File: src/rtl/nrf_link_sequencer_pkg.sv
// nrf_defs: shared definitions for the nRF24L01 PTX link sequencer.
//   - SPI command opcodes and register addresses used by the sequencer
//   - STATUS bit positions (TX_DS, MAX_RT)
//   - sequencer and framer state encodings
//   - helpers: W_REGISTER command builder, saturating increment, init table
package nrf_defs;

    localparam logic [7:0] CMD_W_REGISTER   = 8'h20;
    localparam logic [7:0] CMD_W_TX_PAYLOAD = 8'hA0;
    localparam logic [7:0] CMD_FLUSH_TX     = 8'hE1;
    localparam logic [7:0] CMD_NOP          = 8'hFF;

    localparam logic [4:0] REG_CONFIG     = 5'h00;
    localparam logic [4:0] REG_EN_AA      = 5'h01;
    localparam logic [4:0] REG_SETUP_RETR = 5'h04;
    localparam logic [4:0] REG_RF_CH      = 5'h05;
    localparam logic [4:0] REG_RF_SETUP   = 5'h06;
    localparam logic [4:0] REG_STATUS     = 5'h07;

    localparam int STATUS_TX_DS  = 5;
    localparam int STATUS_MAX_RT = 4;

    // Six two-byte register writes followed by a one-byte FLUSH_TX.
    localparam int INIT_STEPS = 7;

    typedef enum logic [3:0] {
        S_IDLE,
        S_INIT_XFER,
        S_PWRUP_WAIT,
        S_READY,
        S_TX_XFER,
        S_CE_PULSE,
        S_POLL,
        S_CLEAR,
        S_REPORT
    } seq_state_e;

    typedef enum logic [1:0] {
        F_IDLE,
        F_LOAD,
        F_WAIT
    } frm_state_e;

    function automatic logic [7:0] w_reg(input logic [4:0] addr);
        return CMD_W_REGISTER | {3'b000, addr};
    endfunction

    function automatic logic [15:0] sat_inc16(input logic [15:0] v);
        return (v == 16'hFFFF) ? v : v + 16'd1;
    endfunction

    // Byte of init transaction 'step'; cmd selects the command byte,
    // otherwise the data byte.
    function automatic logic [7:0] init_byte(input logic [2:0] step,
                                             input logic       cmd,
                                             input logic [7:0] rf_ch);
        logic [7:0] b;
        case (step)
            3'd0:    b = cmd ? w_reg(REG_CONFIG)     : 8'h0E;
            3'd1:    b = cmd ? w_reg(REG_EN_AA)      : 8'h01;
            3'd2:    b = cmd ? w_reg(REG_SETUP_RETR) : 8'h2F;
            3'd3:    b = cmd ? w_reg(REG_RF_CH)      : rf_ch;
            3'd4:    b = cmd ? w_reg(REG_RF_SETUP)   : 8'h06;
            3'd5:    b = cmd ? w_reg(REG_STATUS)     : 8'h70;
            default: b = CMD_FLUSH_TX;
        endcase
        return b;
    endfunction

endpackage

File: src/rtl/nrf_spi_framer.sv
// nrf_spi_framer: frames one SPI transaction of len_i bytes.
//   go_i/len_i/ready_o   transaction request (accepted when ready_o=1)
//   idx_o/byte_i         byte source: caller presents byte idx_o on byte_i
//   done_o               pulse on the spi_done that ends the transaction
//   first_done_o         pulse on the spi_done of byte 0 (STATUS byte)
//   csn_o                chip select, falls one cycle before the first start,
//                        rises the cycle after the last done, then stays
//                        high for CSN_GAP_CYCLES
//   spi_start_o/spi_data_o/spi_done_i  byte handshake with the SPI engine
module nrf_spi_framer
    import nrf_defs::*;
#(
    parameter int CSN_GAP_CYCLES = 2
) (
    input  logic       clk_i,
    input  logic       rst_ni,
    input  logic       go_i,
    input  logic [5:0] len_i,
    input  logic [7:0] byte_i,
    output logic [5:0] idx_o,
    output logic       ready_o,
    output logic       done_o,
    output logic       first_done_o,
    output logic       csn_o,
    output logic       spi_start_o,
    output logic [7:0] spi_data_o,
    input  logic       spi_done_i
);

    // Loaded on the csn rise; ready_o needs it at zero, which gives
    // exactly CSN_GAP_CYCLES high cycles before the next fall.
    localparam logic [7:0] GAP_LOAD = (CSN_GAP_CYCLES > 0) ? 8'(CSN_GAP_CYCLES - 1) : 8'd0;

    frm_state_e state_q, state_d;
    logic [5:0] idx_q, idx_d;
    logic [5:0] len_q, len_d;
    logic [7:0] gap_q, gap_d;
    logic       csn_q, csn_d;
    logic       start_q, start_d;
    logic [7:0] data_q, data_d;

    always_ff @(posedge clk_i or negedge rst_ni) begin
        if (!rst_ni) begin
            state_q <= F_IDLE;
            idx_q   <= 6'd0;
            len_q   <= 6'd0;
            gap_q   <= 8'd0;
            csn_q   <= 1'b1;
            start_q <= 1'b0;
            data_q  <= 8'd0;
        end else begin
            state_q <= state_d;
            idx_q   <= idx_d;
            len_q   <= len_d;
            gap_q   <= gap_d;
            csn_q   <= csn_d;
            start_q <= start_d;
            data_q  <= data_d;
        end
    end

    always_comb begin
        state_d      = state_q;
        idx_d        = idx_q;
        len_d        = len_q;
        csn_d        = csn_q;
        start_d      = 1'b0;
        data_d       = data_q;
        gap_d        = (gap_q != 8'd0) ? gap_q - 8'd1 : 8'd0;
        done_o       = 1'b0;
        first_done_o = 1'b0;
        case (state_q)
            F_IDLE: begin
                if (go_i && gap_q == 8'd0) begin
                    csn_d   = 1'b0;
                    idx_d   = 6'd0;
                    len_d   = (len_i == 6'd0) ? 6'd1 : len_i;
                    state_d = F_LOAD;
                end
            end
            F_LOAD: begin
                start_d = 1'b1;
                data_d  = byte_i;
                state_d = F_WAIT;
            end
            F_WAIT: begin
                // spi_done is only honoured here, while a byte is pending.
                if (spi_done_i) begin
                    first_done_o = (idx_q == 6'd0);
                    if (idx_q == len_q - 6'd1) begin
                        csn_d   = 1'b1;
                        gap_d   = GAP_LOAD;
                        done_o  = 1'b1;
                        state_d = F_IDLE;
                    end else begin
                        idx_d   = (idx_q == 6'h3F) ? idx_q : idx_q + 6'd1;
                        state_d = F_LOAD;
                    end
                end
            end
            default: state_d = F_IDLE;
        endcase
    end

    assign ready_o     = (state_q == F_IDLE) && (gap_q == 8'd0);
    assign idx_o       = idx_q;
    assign csn_o       = csn_q;
    assign spi_start_o = start_q;
    assign spi_data_o  = data_q;

endmodule

File: src/rtl/nrf_link_sequencer.sv
// nrf_link_sequencer: command-level sequencer for one nRF24L01 in PTX mode.
//   clk_10, rst (async, active low)
//   init_req / tx_req + tx_data   requests (tx_req honoured only in READY)
//   ready, busy, tx_ok, tx_fail   status; tx_ok/tx_fail are one-cycle pulses
//   status_q                      STATUS byte from the last command byte
//   spi_data_out/spi_start/spi_done/spi_data_in  byte engine handshake
//   csn, ce                       device control pins
module nrf_link_sequencer
    import nrf_defs::*;
#(
    parameter int         PAYLOAD_LEN       = 4,
    parameter logic [7:0] RF_CHANNEL        = 8'd76,
    parameter int         CE_PULSE_CYCLES   = 150,
    parameter int         PWRUP_WAIT_CYCLES = 15000,
    parameter int         CSN_GAP_CYCLES    = 2,
    parameter int         POLL_TIMEOUT      = 65535
) (
    input  logic                     clk_10,
    input  logic                     rst,
    input  logic                     init_req,
    input  logic                     tx_req,
    input  logic [8*PAYLOAD_LEN-1:0] tx_data,
    output logic                     ready,
    output logic                     busy,
    output logic                     tx_ok,
    output logic                     tx_fail,
    output logic [7:0]               status_q,
    output logic [7:0]               spi_data_out,
    output logic                     spi_start,
    input  logic                     spi_done,
    input  logic [7:0]               spi_data_in,
    output logic                     csn,
    output logic                     ce
);

    localparam logic [15:0] PWRUP_LAST = 16'(PWRUP_WAIT_CYCLES - 1);
    localparam logic [15:0] CE_LAST    = 16'(CE_PULSE_CYCLES - 1);
    localparam logic [15:0] POLL_MAX   = 16'(POLL_TIMEOUT);
    localparam logic [2:0]  INIT_LAST  = 3'(INIT_STEPS - 1);

    seq_state_e               state_q, state_d;
    logic [2:0]               step_q, step_d;
    logic [15:0]              cnt_q, cnt_d;
    logic [15:0]              poll_q, poll_d;
    logic                     fail_q, fail_d;
    logic                     ce_q, ce_d;
    logic [7:0]               stat_q, stat_d;
    logic [8*PAYLOAD_LEN-1:0] payload_q, payload_d;

    logic       frm_go;
    logic [5:0] frm_len;
    logic [7:0] frm_byte;
    logic [5:0] frm_idx;
    logic       frm_ready;
    logic       frm_done;
    logic       frm_first;

    nrf_spi_framer #(
        .CSN_GAP_CYCLES(CSN_GAP_CYCLES)
    ) u_framer (
        .clk_i       (clk_10),
        .rst_ni      (rst),
        .go_i        (frm_go),
        .len_i       (frm_len),
        .byte_i      (frm_byte),
        .idx_o       (frm_idx),
        .ready_o     (frm_ready),
        .done_o      (frm_done),
        .first_done_o(frm_first),
        .csn_o       (csn),
        .spi_start_o (spi_start),
        .spi_data_o  (spi_data_out),
        .spi_done_i  (spi_done)
    );

    always_ff @(posedge clk_10 or negedge rst) begin
        if (!rst) begin
            state_q   <= S_IDLE;
            step_q    <= 3'd0;
            cnt_q     <= 16'd0;
            poll_q    <= 16'd0;
            fail_q    <= 1'b0;
            ce_q      <= 1'b0;
            stat_q    <= 8'd0;
            payload_q <= '0;
        end else begin
            state_q   <= state_d;
            step_q    <= step_d;
            cnt_q     <= cnt_d;
            poll_q    <= poll_d;
            fail_q    <= fail_d;
            ce_q      <= ce_d;
            stat_q    <= stat_d;
            payload_q <= payload_d;
        end
    end

    always_comb begin
        state_d   = state_q;
        step_d    = step_q;
        cnt_d     = cnt_q;
        poll_d    = poll_q;
        fail_d    = fail_q;
        ce_d      = ce_q;
        payload_d = payload_q;
        // Poll decisions use the STATUS byte arriving this cycle.
        stat_d    = frm_first ? spi_data_in : stat_q;
        frm_go    = 1'b0;
        frm_len   = 6'd1;
        frm_byte  = CMD_NOP;
        case (state_q)
            S_IDLE: begin
                if (init_req) begin
                    state_d = S_INIT_XFER;
                    step_d  = 3'd0;
                end
            end
            S_READY: begin
                if (init_req) begin
                    state_d = S_INIT_XFER;
                    step_d  = 3'd0;
                end else if (tx_req) begin
                    state_d   = S_TX_XFER;
                    payload_d = tx_data;
                end
            end
            S_INIT_XFER: begin
                frm_len  = (step_q == INIT_LAST) ? 6'd1 : 6'd2;
                frm_byte = init_byte(step_q, frm_idx == 6'd0, RF_CHANNEL);
                frm_go   = frm_ready;
                if (frm_done) begin
                    if (step_q == INIT_LAST) begin
                        state_d = S_PWRUP_WAIT;
                        cnt_d   = 16'd0;
                    end else begin
                        step_d = step_q + 3'd1;
                    end
                end
            end
            S_PWRUP_WAIT: begin
                if (cnt_q >= PWRUP_LAST) begin
                    state_d = S_READY;
                end else begin
                    cnt_d = sat_inc16(cnt_q);
                end
            end
            S_TX_XFER: begin
                frm_len  = 6'(PAYLOAD_LEN + 1);
                frm_byte = CMD_W_TX_PAYLOAD;
                for (int i = 0; i < PAYLOAD_LEN; i++) begin
                    if (frm_idx == 6'(i + 1)) begin
                        frm_byte = payload_q[8*i +: 8];
                    end
                end
                frm_go = frm_ready;
                if (frm_done) begin
                    state_d = S_CE_PULSE;
                    cnt_d   = 16'd0;
                    ce_d    = 1'b1;
                end
            end
            S_CE_PULSE: begin
                if (cnt_q >= CE_LAST) begin
                    ce_d    = 1'b0;
                    state_d = S_POLL;
                    poll_d  = 16'd0;
                end else begin
                    cnt_d = sat_inc16(cnt_q);
                end
            end
            S_POLL: begin
                frm_go = frm_ready;
                if (frm_done) begin
                    poll_d = sat_inc16(poll_q);
                    // TX_DS takes priority over MAX_RT when both are set.
                    if (stat_d[STATUS_TX_DS]) begin
                        state_d = S_CLEAR;
                        step_d  = 3'd0;
                        fail_d  = 1'b0;
                    end else if (stat_d[STATUS_MAX_RT] || poll_d >= POLL_MAX) begin
                        state_d = S_CLEAR;
                        step_d  = 3'd0;
                        fail_d  = 1'b1;
                    end
                end
            end
            S_CLEAR: begin
                if (step_q == 3'd0) begin
                    frm_len  = 6'd2;
                    frm_byte = (frm_idx == 6'd0) ? w_reg(REG_STATUS) : 8'h70;
                end else begin
                    frm_byte = CMD_FLUSH_TX;
                end
                frm_go = frm_ready;
                if (frm_done) begin
                    if (step_q == 3'd0 && fail_q) begin
                        step_d = 3'd1;
                    end else begin
                        state_d = S_REPORT;
                    end
                end
            end
            S_REPORT: begin
                state_d = S_READY;
            end
            default: state_d = S_IDLE;
        endcase
    end

    assign ready    = (state_q == S_READY);
    assign busy     = (state_q != S_IDLE) && (state_q != S_READY);
    assign tx_ok    = (state_q == S_REPORT) && !fail_q;
    assign tx_fail  = (state_q == S_REPORT) && fail_q;
    assign status_q = stat_q;
    assign ce       = ce_q;

endmodule

File: config.mk
export PLATFORM = asap7
export DESIGN_NAME = nrf_link_sequencer
export DESIGN_NICKNAME = d
export VERILOG_FILES = /design/src/rtl/nrf_link_sequencer_pkg.sv /design/src/rtl/nrf_spi_framer.sv /design/src/rtl/nrf_link_sequencer.sv
export SDC_FILE = /design/constraint.sdc
export NUM_CORES = 1
export LEC_CHECK = 0
export BUFFER_PORTS_ARGS = -buffer_cell BUFx2_ASAP7_75t_R
export CAP_MARGIN = 25
export CORE_MARGIN = 2.5
export CORE_UTILIZATION = 55
export CORNER = BC
export CTS_BUF_LIST = BUFx8_ASAP7_75t_R
export DETAILED_ROUTE_END_ITERATION = 10
export GPL_TIMING_DRIVEN = 1
export PLACE_DENSITY = 0.78
export SLEW_MARGIN = 10
export SYNTH_ARGS = -nofsm -noshare
export SYNTH_HDL_FRONTEND = slang
export SYNTH_HIERARCHICAL = 1
export SYNTH_MINIMUM_KEEP_SIZE = 0
export SYNTH_SLANG_ARGS = --single-unit
File: constraint.sdc
# times in ps, capacitances in fF
create_clock -name clk_10 -period 1090 [get_ports clk_10]
set_input_delay 218 -clock clk_10 [delete_from_list [all_inputs] [get_ports clk_10]]
set_output_delay 218 -clock clk_10 [all_outputs]
set_load 0.5 [all_outputs]
==> impl_results.md, run 1 <==
* Clock root cell: BUFx8
* CP delay by family, top: simple AND/OR/NAND/NOR gates
* IO Pins at approximately 70
* Final HPWL DP at 1.49 mm
* Critical Path RT at 1122 ps
* Asr flop ratio synth at 100%
* Post_cts resized at 0
* Synthesized area per cell at 0.138 sq um
* Worst path buffer plus inverter count at 3
* Number of global-route vias before repair at between 6000 and 7000
* Critical Path Fanout Max at 14
* Gpl congestion at 0.582
* Critical path class: input port to flip-flop
* RSZ-0062 raised after global routing: no
* Area Growth Syn to Fin at 14.6%
* Worst-margin pin slew at 322 ps
* Worst VDD drop at 0.841 mV
* CP max stage delay at 41 ps
* N_diodes at 0
* Power per cell area at 2400 nW/um^2
* Post-synthesis cell count at 710
* Max Cap Violations at 0
* CTS Buffer Depth at 2
* Synth cell types at 45
* Crit share post-route at 42.7%
* Hold buffers post-CTS at 0
* Avg Vias per Cell at 7.45
* HP Class: flip-flop to flip-flop
* Cell Chain, Critical Path: BUFx2, AND3x1, NAND2x1, INVx1, INVx1, AO21x1, AO32x1, AO21x1, OR4x1, XOR2x2, AND2x2
* Total CTS buffers at 17
* Setup WS pre-CTS at ~580 ps
* ANT nets after route at 0
* Final hold vios at 0
* Clk sink count at 113
* Largest net degree at the start of global routing at 114
* Number of DRC markers in iteration 0 at 221
* Data arrival, critical path at 497 ps
* Final setup fails at 0
* Wire per inst at 2.07 microns
* Most frequent cells in the layout: DFFASRHQNx1 (113), TIEHIx1 (113), AO21x1 (92)
* Port bufs at 67
* Clock Skews at 3.95 ps
* Starting density of the core at 57.1%
* DR pass1 iterations at 4
* Violated checks: max-slew violations
* Post-CTS setup buffers at 0
* Syn. warnings at 33
* Fin crit period at 465 ps
* Via count at between 7000 and 8000
* Core Footprint at 172 sq um
* Clock Pin Slew Worst Setup and Hold Paths at ~13 ps
* CTS tree: done
* Critical Path End Type: flip-flop
* Total wire length at 2.04 mm
* Worst rel slew slack at -0.738%
* GRT Total Usage at under 10%
* Row Count at 48
* Fin nets at 923
* Die ar. at ~340 sq um
* Slew Viols, Final at 9
* Leak at about 63 nW
* Fill cell count at 886
* Top FF cell, synth: DFFASRHQNx1
* Synth Cell Area at between 90 and 100 sq um
* Outcome: finished, violations left
* Sequential-to-total area share from yosys stat at approximately 44%
* Synth Register Bits at 113
* CTS H-tree lvls at 4
* CP startpoint kind: input port
* Die Span X at 18.4 microns
* First-pass GRT wire length at roughly 3.3 mm
* Critical Path Slowest Stage Cell: OR4x1
* Final setup TNS at 0 ps
* Share of cells above drive strength 1 at 25.8%
* Max frequency at 2150 MHz
* Die height at between 15 and 20 microns
* DRC at 0
* Clock latency on the worst-skew pair at a little under 50 ps
* GR Overflow Total at 0
* Slack of the critical path at 625 ps
## report_power, final
part | internal (mW) | switching [mW]
registers | 0.105 | 0
clock network | 0.0845 | 0.0697
logic | 0.00295 | 0.00808
## synth_stat cells, types with 2 or more instances
cell         instances  share of area (%)
DFFASRHQNx1        113                 44
AO21x1              92                8.2
NOR2x1              75                6.7
INVx1               72                3.2
OR3x1               33                2.9
AND2x2              31                2.8
BUFx2               28                2.1
OA21x2              28                2.9
AND3x1              27                2.4
NAND2x1             22                2.0
OAI21x1             21                2.5
OR4x1               20                2.1
OA211x2             17                2.0
OR2x2               16                1.4
AOI21x1             15                1.8
AND4x1              11                1.1
AND5x1               8               0.95
XNOR2x2              8                1.3
AO32x1               7               0.83
AO221x1              6               0.89
OA222x2              6                1.1
NAND3x1              5               0.82
OR5x1                5               0.59
BUFx6f               4               0.59
OR3x2                4               0.42
XOR2x2               4               0.65
AND4x2               3               0.36
AO22x1               3               0.40
BUFx3                3               0.27
AO21x2               2               0.21
AO31x2               2               0.47
INVx2                2               0.12
NOR3x1               2               0.33
OAI22x1              2               0.30
TIEHIx1              2              0.089
XNOR2x1              2               0.36
## per-layer routing
| metal | wire (microns) | GRT usage [%] | vias to the layer above | part of all wire, % |
|---|---|---|---|---|
| M7 | 0 | 0 | - | 0 |
| M6 | 0 | 0 | 0 | 0 |
| M5 | 59 | 2.15 | 0 | 2.9 |
| M4 | 244 | 2.94 | 61 | 12 |
| M2 | 737 | 16.5 | 4050 | 36 |
| M3 | 998 | 13.8 | 544 | 49 |
| M1 | - | - | 2702 | - |
## final timing paths
| kind | slack (ps) | depth (start not counted) | start | end |
|---|---|---|---|---|
| hold reg to reg | 43 | 1 | cnt_q[13] | cnt_q[13] |
| max in group asynchronous | 796 | 2 | rst | u_framer/csn_o |
| hold / removal | 43 | 1 | cnt_q[13] | cnt_q[13] |
| min in group asynchronous | 182 | 2 | rst | status_q[0] |
| setup reg to reg | 674 | 13 | u_framer/idx_o[3] | cnt_q[11] |
| setup / recovery | 625 | 11 | spi_done | cnt_q[11] |
## state kept, by name, indices dropped and copies added, names as in the netlist
register and flops:
fail_q 1, u_framer/spi_data_o 8, cnt_q 16, u_framer/spi_start_o 1
payload_q 32, ce 1, step_q 3, u_framer/len_q 6
u_framer/idx_o 6, poll_q 16, status_q 8, state_q 4
u_framer/csn_o 1, u_framer/gap_q 8, u_framer/state_q 2
## kinds of logic (layout without fill, tap and decap cells)
family	count (synthesis)	count (layout)	synth area share, %
DFF	113	113	43.6
other	3	119	0.133
and+or+nand+nor	264	264	25.1
buffers and inverters	109	174	6.26
AOI/OAI and AO/OA	205	205	22.3
adders and majority gates	1	1	0.133
xor gates and xnor gates	15	15	2.49
## per-stage QoR
step | utilization (%) | hold WS (ps) | cell area, sq um | total power [mW] | std cells
floorplan | - | 40.2 | 103 | 0.111 | 826
global placement | 62.9 | 42.3 | 108 | 0.118 | 955
detailed placement | 62.9 | 42.5 | 108 | 0.118 | 955
CTS | 65.5 | 42.8 | 113 | 0.271 | 987
global route | 65.5 | 43.9 | 113 | 0.278 | 987
finish | 65.5 | 42.6 | 113 | 0.270 | 987
## worst reg2reg max path: cells and delay by family (launching register included)
family	cells	stage delay, ps
XOR/XNOR	2	55
AND/OR/NAND/NOR	4	102
AO/OA/AOI/OAI	5	138
buffers and inverters	2	43
flip-flops	1	65
## area by class of cell
type / instances / area, sq um / area share (%)
tie: 119 / 5.21 / 4.62
tap: 96 / 2.80 / 2.48
clock buffer: 19 / 3.32 / 2.95
clock inverter: 13 / 1.04 / 0.918
sequential: 113 / 42.8 / 38.0
inverter: 74 / 3.27 / 2.90
timing repair buffer: 68 / 5.03 / 4.46
multi-input combinational: 485 / 49.2 / 43.7
(Power assumes the default switching activity.)
==> inputs of run 2 (changes only) <==
Settings changed: PLACE_DENSITY 0.78 to 0.81.
Clock period 1090 ps to 411 ps, I/O delays scaled along.
==> run 2 against run 1 <==
Against the previous run:
- the flow now finishes without violations
- clock-buffer cell count decreased by 1
- routed wire length decreased by 4.9%
- power increased to 2.5 times the previous value
- first-iteration DRC count decreased by 0.45%
- non-clock buffer count increased by 7
- die area unchanged
- flip-flop and latch count unchanged
- final cell count increased by 0.61%
- utilization increased by 0.19 points
==> impl_results.md, run 2 (synthesis gave the netlist of run 1 again) <==
* Max Cap Violations at 0
* Worst VDD drop at 2.35 mV
* Top flop regs: payload_q (32), cnt_q (16), poll_q (16)
* Crit share post-route at 91.8%
* DR pass1 iterations at 4
* Critical Path Stages at 13
* Max frequency at 2650 MHz
* Post-CTS setup buffers at 0
* Number of global-route vias before repair at 6328
* FF+latch area at 42.8 sq um
* Starting density of the core at 57.1%
* RSZ-0062 raised after global routing: no
* Gpl congestion at 0.563
* Multi-input gate area at 49.2 sq um
* Most frequent cells in the layout: DFFASRHQNx1 (113), TIEHIx1 (113), AO21x1 (92)
* CP startpoint kind: flip-flop
* Finished Layout Cells at 993
* Top reg by flops: payload_q
* Slew Viols, Final at 0
* Worst rel slew slack at between 40 and 50%
* R2r worst-path depth at 13
* IO Pins at 68
* Worst path buffer plus inverter count at 2
* CP delay by family, top: compound AO/OA/AOI/OAI gates
* Logic pwr share at under 10%
* GRT Total Usage at 6.89%
* Via count at 7217
* Cell Chain, Critical Path: XOR2x1, OR4x1, AO32x1, AOI21x1, NAND2x1, INVx1, INVx1, AO21x1, AO32x1, AO21x1, OR4x1, XOR2x2, AND2x2
* CTS H-tree lvls at 4
* CP max stage delay at about 64 ps
* Avg Vias per Cell at 7.27
* First-pass GRT wire length at about 3.1 mm
* Die Span X at about 18 microns
* Area after DPL at 109 sq um
* Pint at a little under 500 uW
* Flop pwr share at 40.3%
* Fin nets at 930
* Fin crit period at between 300 and 400 ps
* Clock Skews at 3.50 ps
* Die height at 18.4 microns
* Worst setup path startpoint: u_framer/idx_o[3]
* Setup WS pre-CTS at roughly 39 ps
* Clock Pin Slew Worst Setup and Hold Paths at 11 ps
* Row Count at 48
* Placed insts at between 900 and 1000
* Worst r2r src: u_framer/idx_o[3]
* Wire per inst at 1.95 microns
* Critical Path Slowest Stage Cell: DFFASRHQNx1
* Post_cts resized at 0
* Data arrival, critical path at between 400 and 500 ps
* Fin util at roughly two thirds
* Final HPWL DP at 1.44 mm
* Net Switching at roughly 190 uW
* Final setup fails at 0
* Final setup TNS at 0 ps
* Share of cells above drive strength 1 at between 20% and 30%
* Final instance area at 113 sq um
* Area Growth Syn to Fin at 15.0%
* ANT nets after route at 0
* Power per cell area at 6090 nW/um^2
* Number of DRC markers in iteration 0 at 220
* Fill cell count at 937
* Worst-margin pin slew at between 150 and 200 ps
* Die ar. at 337 sq um
* Outcome: completed
* Clk sink count at 113
* Slack of the critical path at 33.7 ps
* N_diodes at 0
* Clk network pwr share at 55.3%
* Hold buffers post-CTS at 0
* Port bufs at 67
* Critical Path Fanout Max at 7
* Total CTS buffers at 17
* Critical Path End Type: flip-flop
* CTS tree: done
* Worst hold stages at 1
* Final hold vios at 0
* Final Hold Slack at 42.7 ps
* Max reg flops at 32
* CTS Buffer Depth at 2
* Total wire length at 1.94 mm
* HP Start: cnt_q[13]
* Leak at roughly 63 nW
* Clock root cell: BUFx8
* HP Class: flip-flop to flip-flop
* Critical path class: flip-flop to flip-flop
* Net Sw Frac at 28.0%
* Clock latency on the worst-skew pair at 47 ps
* Tot Pwr at 689 uW
* Largest net degree at the start of global routing at between 50 and 60
* Critical Path RT at 443 ps
* DRC at 0
* Core Footprint at 172 sq um
* GR Overflow Total at 0
run 2: cell types whose count changed in the layout (fill, tap and decap cells not counted), sizes merged:
cell and change:
BUF +6
run 2: routing by layer:
metal  GRT usage [%]  wire length [microns]
M6                 0                      0
M3              12.5                    901
M2              16.4                    743
M4              2.94                    236
M5              1.95                     58
M7                 0                      0
run 2: cell type report:
class                      instances  share of cell area (%)
clock buffer                      18                    2.79
clock inverter                    13                   0.774
inverter                          74                    2.89
multi-input combinational        485                    43.5
sequential                       113                    37.9
tap                               96                    2.48
tie                              119                    4.60
timing repair buffer              75                    5.04
run 2: path summary, 6_finish.rpt:
kind | to | slack [ps]
setup reg to reg | cnt_q[9] | 34
min in group asynchronous | fail_q | 70
hold reg to reg | cnt_q[13] | 43
setup / recovery | cnt_q[9] | 34
max in group asynchronous | u_framer/idx_o[2] | 263
hold / removal | cnt_q[13] | 43
run 2: power groups by stage:
stage          registers, mW  clock network [mW]  logic, mW
6_report               0.278               0.381     0.0298
5_1_grt                0.278               0.399     0.0321
4_1_cts                0.278               0.383     0.0296
3_5_place_dp           0.284                   0     0.0295
3_3_place_gp           0.284                   0     0.0294
2_1_floorplan          0.284                   0     0.0103
==> inputs of run 3 (changes only) <==
Settings changed: CELL_PAD_IN_SITES_DETAIL_PLACEMENT from default to 2, CELL_PAD_IN_SITES_GLOBAL_PLACEMENT from default to 2, CORE_UTILIZATION 55 to 38, PLACE_DENSITY 0.81 to 0.82.
==> run 3 against run 2 <==
Against the previous run:
- die area rose by 32%
- utilization fell by 20 points
- first-iteration DRC count fell by 15%
- largest cell class unchanged
- critical path type unchanged
- sequential share of layout area fell by 0.26 points
- worst hold slack got worse by 0.68 ps
- clock skew fell by 0.15 ps
==> impl_results.md, run 3 (synthesis gave the netlist of run 1 again) <==
* Worst rel slew slack at 42.6%
* Largest net degree at the start of global routing at 65
* Core Footprint at 251 sq um
* Worst VDD drop at 3.19 mV
* Final setup TNS at 0 ps
* Clock Skews at roughly 3.3 ps
* Clock latency on the worst-skew pair at between 40 and 50 ps
* Crit share post-route at 92.7%
* Critical path class: flip-flop to flip-flop
* Area after DPL at approximately 110 sq um
* Number of DRC markers in iteration 0 at 186
* Fin nets at 929
* Clock root cell: BUFx8
* GR Overflow Total at 0
* Die ar. at 445 sq um
* Avg Vias per Cell at around 7
* Slew Viols, Final at 0
* Post_cts resized at 0
* Port bufs at 67
* Critical Path End Type: flip-flop
* Total wire length at 2.30 mm
* Via count at ~7200
* Net Switching at approximately 210 uW
* Most frequent cells in the layout: DFFASRHQNx1 (113), TIEHIx1 (113), AO21x1 (92)
* Hold buffers post-CTS at 0
* HP Class: input port to asynchronous set/reset pin
* R2r setup slk at about 30 ps
* Logic pwr share at 4.1%
* First-pass GRT wire length at 3.62 mm
* Final hold vios at 0
* N_diodes at 0
* Wire per inst at between 2 and 2.5 microns
* Max reg flops at 32
* Max Cap Violations at 0
* Top flop regs: payload_q (32), cnt_q (16), poll_q (16)
* Die Span X at 21.1 microns
* Final instance area at 114 sq um
* CTS tree: done
* Fill cell count at 1637
* Number of global-route vias before repair at slightly below 7000
* DR pass1 iterations at 4
* Clock Pin Slew Worst Setup and Hold Paths at 11 ps
* RSZ-0062 raised after global routing: no
* Share of cells above drive strength 1 at about a quarter
* CTS Buffer Depth at 2
* Final HPWL DP at 1.72 mm
* Net Sw Frac at 29.2%
* Power per cell area at 6320 nW/um^2
* Worst-margin pin slew at 184 ps
* Leak at 63.3 nW
* Top reg by flops: payload_q
* Die height at 21.1 microns
* GRT Total Usage at 6.27%
* CP startpoint kind: flip-flop
* Flop pwr share at 38.6%
* Row Count at 58
* Post-CTS setup buffers at 0
* Data arrival, critical path at 414 ps
* DRC at 0
* Fin crit period at 381 ps
* IO Pins at 68
* Final setup fails at 0
* Clk network pwr share at between 50% and 60%
* Critical Path Fanout Max at 7
* Outcome: completed
* Starting density of the core at 39.2%
* CTS H-tree lvls at 4
* Critical Path RT at 444 ps
* ANT nets after route at 0
* Gpl congestion at approximately 0.55
* Pint at 509 uW
* Total CTS buffers at 17
* Max frequency at about 2600 MHz
* Area Growth Syn to Fin at 15.8%
* Clk sink count at about 110
[run 3: changes by cell type in the layout (fill, tap and decap cells not counted)]
cell | previous run | this run
INVx4 | 2 | 5
INVx1 | 74 | 72
INVx3 | 3 | 1
INVx5 | 1 | 3
BUFx6f | 2 | 1
BUFx8 | 18 | 19
INVx2 | 7 | 6
[run 3: worst max-delay path, stage by stage, from the launching register on]
cell	delay, ps
DFFASRHQNx1	64
XOR2x1	27
OR4x1	27
AO32x1	26
AOI21x1	16
NAND2x1	12
INVx1	24
INVx1	21
AO21x1	20
AO32x1	21
AO21x1	27
OR4x1	37
XOR2x2	27
AND2x2	14
[run 3: through the flow]
stage | total power [mW] | setup slack, ps | instances | hold WS (ps) | util, %
after global routing | 0.742 | 20.0 | 1013 | 40.0 | 45.3
after CTS | 0.725 | 32.0 | 1013 | 40.6 | 45.3
after floorplan | 0.294 | 52.6 | 826 | 40.2 | -
after detailed placement | 0.313 | 35.7 | 981 | 43.0 | 43.6
after global placement | 0.313 | 40.6 | 981 | 42.6 | 43.6
final | 0.720 | 30.0 | 1013 | 42.0 | 45.3
[run 3: worst paths after layout]
| check | startpoint | cells after the start | to |
|---|---|---|---|
| min | rst | 1 | u_framer/gap_q[3] |
| max in group asynchronous | rst | 2 | payload_q[25] |
| min in group clk_10 | cnt_q[13] | 1 | cnt_q[13] |
| min reg2reg | cnt_q[13] | 1 | cnt_q[13] |
| max | u_framer/idx_o[3] | 13 | cnt_q[9] |
| max reg2reg | u_framer/idx_o[3] | 13 | cnt_q[9] |
[run 3: layer usage]
metal | vias up | track usage (%) | wire [microns]
M7 | - | 0 | 0
M6 | 0 | 0 | 0
M5 | 0 | 1.14 | 44
M4 | 50 | 2.60 | 185
M3 | 269 | 12.1 | 1090
M2 | 4149 | 14.7 | 976
M1 | 2712 | - | -
[run 3: area by class of cell]
class                      count  area (sq um)  area share, %
tap                          116          3.38           2.97
sequential                   113          42.8           37.6
clock buffer                  19          3.32           2.92
clock inverter                13          1.05          0.922
inverter                      74          3.27           2.87
tie                          119          5.21           4.57
timing repair buffer          74          5.55           4.88
multi-input combinational    485          49.2           43.2
[run 3: power by group through the flow]
stage | clock [mW] | combinational (mW) | sequential, mW
final | 0.413 | 0.0295 | 0.277
after global routing | 0.433 | 0.0318 | 0.277
after CTS | 0.418 | 0.0293 | 0.277
after detailed placement | 0 | 0.0292 | 0.284
after global placement | 0 | 0.0291 | 0.284
after floorplan | 0 | 0.0103 | 0.284
